<file path="config.mk">
export PLATFORM = ihp-sg13g2
export DESIGN_NAME = serial_subtractor_nbit
export DESIGN_NICKNAME = d
export VERILOG_FILES = /design/src/rtl/serial_arith_pkg.sv /design/src/rtl/full_subtractor_1bit.sv /design/src/rtl/serial_subtractor_nbit.sv
export SDC_FILE = /design/constraint.sdc
export NUM_CORES = 1
export LEC_CHECK = 0
export ABC_AREA = 1
export BUFFER_PORTS_ARGS = -buffer_cell sg13g2_buf_4
export CORE_MARGIN = 18
export CORE_UTILIZATION = 45
export CTS_CLUSTER_SIZE = 7
export DETAILED_ROUTE_END_ITERATION = 12
export PLACE_DENSITY = 0.75
export SYNTH_ARGS = -nofsm -noshare
export SYNTH_HDL_FRONTEND = slang
export SYNTH_HIERARCHICAL = 1
export SYNTH_SLANG_ARGS = --single-unit
</file>
<file path="constraint.sdc">
create_clock -name clk -period 0.9 [get_ports clk]
set_input_delay 0.27 -clock clk [delete_from_list [all_inputs] [get_ports clk]]
set_output_delay 0.27 -clock clk [all_outputs]
set_load 0.05 [all_outputs]
</file>
<file path="src/rtl/serial_arith_pkg.sv">
// Shared definitions for the bit-serial arithmetic blocks.
//   sub_state_t   : control states of the serial subtractor
//   DEFAULT_WIDTH : default operand width
//   cnt_width()   : bit-counter width for a given operand width (minimum 1)
package serial_arith_pkg;

    typedef enum logic [1:0] {
        IDLE  = 2'd0,
        SHIFT = 2'd1,
        DONE  = 2'd2
    } sub_state_t;

    localparam int DEFAULT_WIDTH = 8;

    // The counter only has to reach WIDTH-1, so $clog2(WIDTH) bits suffice;
    // WIDTH=1 still needs a one-bit counter.
    function automatic int cnt_width(input int w);
        return (w <= 2) ? 1 : $clog2(w);
    endfunction

endpackage

</file>
<file path="src/rtl/full_subtractor_1bit.sv">
// Combinational 1-bit full subtractor: diff = a - b - bin.
// Ports:
//   a, b, bin : minuend bit, subtrahend bit, borrow in
//   diff      : difference bit
//   bout      : borrow out
module full_subtractor_1bit (
    input  logic a,
    input  logic b,
    input  logic bin,
    output logic diff,
    output logic bout
);

    always_comb begin
        diff = a ^ b ^ bin;
        bout = (~a & b) | (~(a ^ b) & bin);
    end

endmodule

</file>
<file path="src/rtl/serial_subtractor_nbit.sv">
// Bit-serial N-bit subtractor: diff = a - b - bin, one bit per clock, LSB first.
// Ports:
//   clk, rst       : clock, synchronous active-high reset
//   start          : operation request, sampled only in IDLE
//   a, b, bin      : operands and borrow in, captured on the accepted start edge
//   busy           : high during the SHIFT phase
//   done           : one-cycle pulse when diff/bout are updated
//   diff, bout     : result modulo 2^WIDTH and final borrow out (held)
module serial_subtractor_nbit
    import serial_arith_pkg::*;
#(
    parameter int WIDTH = DEFAULT_WIDTH
) (
    input  logic             clk,
    input  logic             rst,
    input  logic             start,
    input  logic [WIDTH-1:0] a,
    input  logic [WIDTH-1:0] b,
    input  logic             bin,
    output logic             busy,
    output logic             done,
    output logic [WIDTH-1:0] diff,
    output logic             bout
);

    localparam int CW = cnt_width(WIDTH);

    sub_state_t       state_q, state_d;
    logic [WIDTH-1:0] sa_q, sa_d;
    logic [WIDTH-1:0] sb_q, sb_d;
    logic [WIDTH-1:0] sr_q, sr_d;
    logic             br_q, br_d;
    logic [CW-1:0]    cnt_q, cnt_d;
    logic [WIDTH-1:0] diff_q, diff_d;
    logic             bout_q, bout_d;

    logic             fs_diff;
    logic             fs_bout;

    // Single cell; borrow is fed back through br_q.
    full_subtractor_1bit u_fs (
        .a    (sa_q[0]),
        .b    (sb_q[0]),
        .bin  (br_q),
        .diff (fs_diff),
        .bout (fs_bout)
    );

    always_comb begin
        state_d = state_q;
        sa_d    = sa_q;
        sb_d    = sb_q;
        sr_d    = sr_q;
        br_d    = br_q;
        cnt_d   = cnt_q;
        diff_d  = diff_q;
        bout_d  = bout_q;

        case (state_q)
            IDLE: begin
                if (start) begin
                    state_d = SHIFT;
                    sa_d    = a;
                    sb_d    = b;
                    br_d    = bin;
                    sr_d    = '0;
                    cnt_d   = '0;
                end
            end
            SHIFT: begin
                // Shift-then-insert keeps this valid for WIDTH=1 as well.
                sr_d            = sr_q >> 1;
                sr_d[WIDTH-1]   = fs_diff;
                sa_d            = sa_q >> 1;
                sb_d            = sb_q >> 1;
                br_d            = fs_bout;
                cnt_d           = cnt_q + 1'b1;
                if (cnt_q == CW'(WIDTH - 1)) begin
                    state_d = DONE;
                    cnt_d   = '0;
                    diff_d  = sr_d;
                    bout_d  = fs_bout;
                end
            end
            DONE: begin
                state_d = IDLE;
            end
            default: begin
                state_d = IDLE;
            end
        endcase
    end

    always_ff @(posedge clk) begin
        if (rst) begin
            state_q <= IDLE;
            sa_q    <= '0;
            sb_q    <= '0;
            sr_q    <= '0;
            br_q    <= 1'b0;
            cnt_q   <= '0;
            diff_q  <= '0;
            bout_q  <= 1'b0;
        end else begin
            state_q <= state_d;
            sa_q    <= sa_d;
            sb_q    <= sb_d;
            sr_q    <= sr_d;
            br_q    <= br_d;
            cnt_q   <= cnt_d;
            diff_q  <= diff_d;
            bout_q  <= bout_d;
        end
    end

    // Decoded straight from the state register, so still free of input paths.
    assign busy = (state_q == SHIFT);
    assign done = (state_q == DONE);
    assign diff = diff_q;
    assign bout = bout_q;

endmodule

</file>
==> flow_summary.json <==
{
  "post-dp-hpwl_um": 5040,
  "routed_wl_um": 6470,
  "cts_made_buffers": 9,
  "max_freq_mhz": 1030,
  "postSynthCellCount": 250,
  "port_buffers": 30,
  "grt_max_degree": 9,
  "h-tree-depth": 3,
  "path_cells": "buf_1 > o21ai_1 > buf_4 > buf_8 > nand2b_1 > nand2_1 > nor2_1",
  "synthSimpleGateAreaFrac_pct": 39.2,
  "start_util_pct": 46.2,
  "fp.dieH_um": 128,
  "syn-cell-area_mm2": 0.00384,
  "dr_wl_metal3_um": 2350,
  "violations": "negative setup slack",
  "syn2layout_area_growth_pct": 29.2,
  "nets": 373,
  "row_count": 24,
  "min_period_ns": 0.973,
  "path_clk_slew_ns": 0.05,
  "report.final.slew_viol_count": 0,
  "dp.cells": 335,
  "cts_tree": "built",
  "finalHoldViolCount": 0,
  "worst_pin_slew_ns": 0.157,
  "die_x_um": 128,
  "criticalPathCategory": "flip-flop to flip-flop",
  "antenna_found_initial": 0,
  "peakVddDrop_uv": 8690,
  "drtIter0Drc": 78,
  "ant_nets": 0,
  "boundaryPins": 31,
  "clockBufferDepth": 2,
  "min_from": "b[7]",
  "gp_congestion": 0.498,
  "min_to": "sb_q[7]",
  "ys_warn_count": 4,
  "critPathCaptureType": "flip-flop",
  "synth-seq-area-share_pct": 48.5,
  "setup_slack_ns": -0.0728,
  "core_mm2": 0.00832,
  "tap_cells": 0,
  "drv_cap": 0,
  "wl_per_cell_um": 18.3,
  "clock-sinks": 38,
  "grt_pass1_vias": 1744,
  "synth_comb_area_leader": "simple AND/OR/NAND/NOR gates",
  "finalNonFillerCells": 353,
  "rsz0062_at_grt": "true",
  "firstDrtPassIters": 4,
  "ff2ff_path_depth": 7,
  "drive_gt1_share_pct": 25.5,
  "synth_compound_area_share_pct": 3.07,
  "max_stage_delay_ns": 0.20,
  "drv_fanout": 0,
  "grt_overflow": 0,
  "die-area_mm2": 0.0165,
  "grt_usage_pct": 5.99,
  "status": "finished, violations left",
  "min_path_cells": 3,
  "avgSynthCellArea_um2": 15.4,
  "finalSetupViolCount": 35,
  "ys_ff_latch": 38,
  "grt_pass1_wl_um": 10700,
  "startpoint_type": "flip-flop",
  "relSlewSlack_pct": 93.8,
  "cts-root-buf": "buf_4",
  "postCtsHoldBufs": 0,
  "arrival_ns": 1.08,
  "cp.required_ns": 1.01,
  "viasPerCell": 4.88,
  "synth-xor-area-share_pct": 0,
  "drc": 0,
  "routedLengthmetal2_um": 3920,
  "layout_common_cells": "nand2_1 (55), nor2b_1 (38), tiehi (38), buf_4 (38), dfrbpq_1 (36)",
  "synthFlopType": "dfrbpq_1",
  "synth_mux_area_share_pct": 0,
  "diodes": 0,
  "r2r-start": "state_q[0]",
  "powerDensity_mw_per_mm2": 730,
  "final_common_cell": "nand2_1",
  "skew_ns": 0.00660,
  "regToRegSetupSlack_ns": -0.07,
  "p_leak_nw": 239,
  "reg2reg_to": "sb_q[0]",
  "clock_latency_ns": 0.23,
  "fin_total_pwr_mw": 3.62,
  "critPathMaxFanout": 7,
  "vias": 1724,
  "dr_wl_metal4_um": 190,
  "hold_class": "input port to flip-flop",
  "min_period_over_period_pct": 108,
  "yosysUniqueCellTypes": 21,
  "crit_slowest_cell": "dfrbpq_2"
}
==> logic make-up (layout without fill, tap and decap cells) <==
| group | Yosys count | in the layout |
|---|---|---|
| AND/OR/NAND/NOR | 171 | 171 |
| other | 1 | 38 |
| AO/OA/AOI/OAI | 13 | 13 |
| flip-flops | 38 | 38 |
| buffers and inverters | 27 | 93 |
==> state kept, by name, summed over array words and instances (netlist names) <==
register and flops:
diff 8, sb_q 8, sr_q 7, bout 1, sa_q 8, cnt_q 3, state_q 2, br_q 1
==> timing repair <==
item,4_1_cts,5_1_grt
hold endpoints to repair,0,0
resized for setup,7,7
setup endpoints to repair,9,38
pin swaps,3,0
setup buffers,5,2
==> cell usage after synthesis (2+ instances only) <==
cell type	n	share of area [%]
buf_8	8	4.9
nor3_1	16	3.8
a21oi_1	11	2.6
nand2b_2	12	4.5
nand2_2	6	1.7
nand3_1	4	0.94
inv_2	4	0.76
inv_1	7	0.99
nand2_1	56	11
o21ai_1	2	0.47
buf_2	3	0.71
nor2_1	23	4.3
nand4_1	8	2.3
nand2b_1	5	1.2
buf_4	4	1.5
nor2_2	2	0.57
dfrbpq_1	38	48
nor2b_1	38	9.0
==> through the flow <==
step	utilization, %	setup slack (ns)	area, µm²	setup TNS (ns)	hold slack, ns
detailed placement	55.9	-0.0876	4650	-1.57	0.293
global route	59.7	-0.136	4960	-3.24	0.204
finish	59.7	-0.0728	4960	-1.04	0.221
CTS	58.4	-0.0788	4860	-0.815	0.218
global placement	55.9	-0.0686	4650	-1.23	0.286
floorplan	-	0.0712	4110	0	0.273
==> routing by layer <==
layer | global-route usage (%) | share of wire (%)
Metal5 | 0 | 0.046
Metal4 | 0 | 2.9
Metal3 | 7.93 | 36
Metal2 | 17.2 | 61
==> critical path, delay by kind of cell (launching register included) <==
kind                   cells  cell delay [ns]
AOI/OAI and AO/OA          1             0.15
and+or+nand+nor            3             0.16
DFF                        1             0.20
buffers and inverters      3             0.36
==> worst max path at each step <==
stage                     from      end  slack (ns)
floorplan           state_q[1]     done        0.07
global placement         start  sb_q[0]       -0.07
detailed placement       start  sb_q[0]       -0.09
CTS                 state_q[0]     busy       -0.08
global route        state_q[0]  sb_q[0]       -0.14
finish              state_q[0]  sb_q[0]       -0.07
==> layout make-up <==
cell class | instances | area [µm²]
multi-input cells | 184 | 1640
flip-flops and latches | 38 | 1870
fillers | 454 | 3350
clock inverters | 2 | 10.9
repair buffers | 71 | 976
tie cells | 38 | 276
clock buffers | 9 | 131
inverters | 11 | 67.1
==> where the power goes <==
group / total, mW / switching, mW / internal (mW)
combinational: 0.469 / 0.209 / 0.260
sequential: 2.40 / 0.0285 / 2.37
clock: 0.752 / 0.379 / 0.373
No activity file was read; power rests on OpenSTA's default activity.
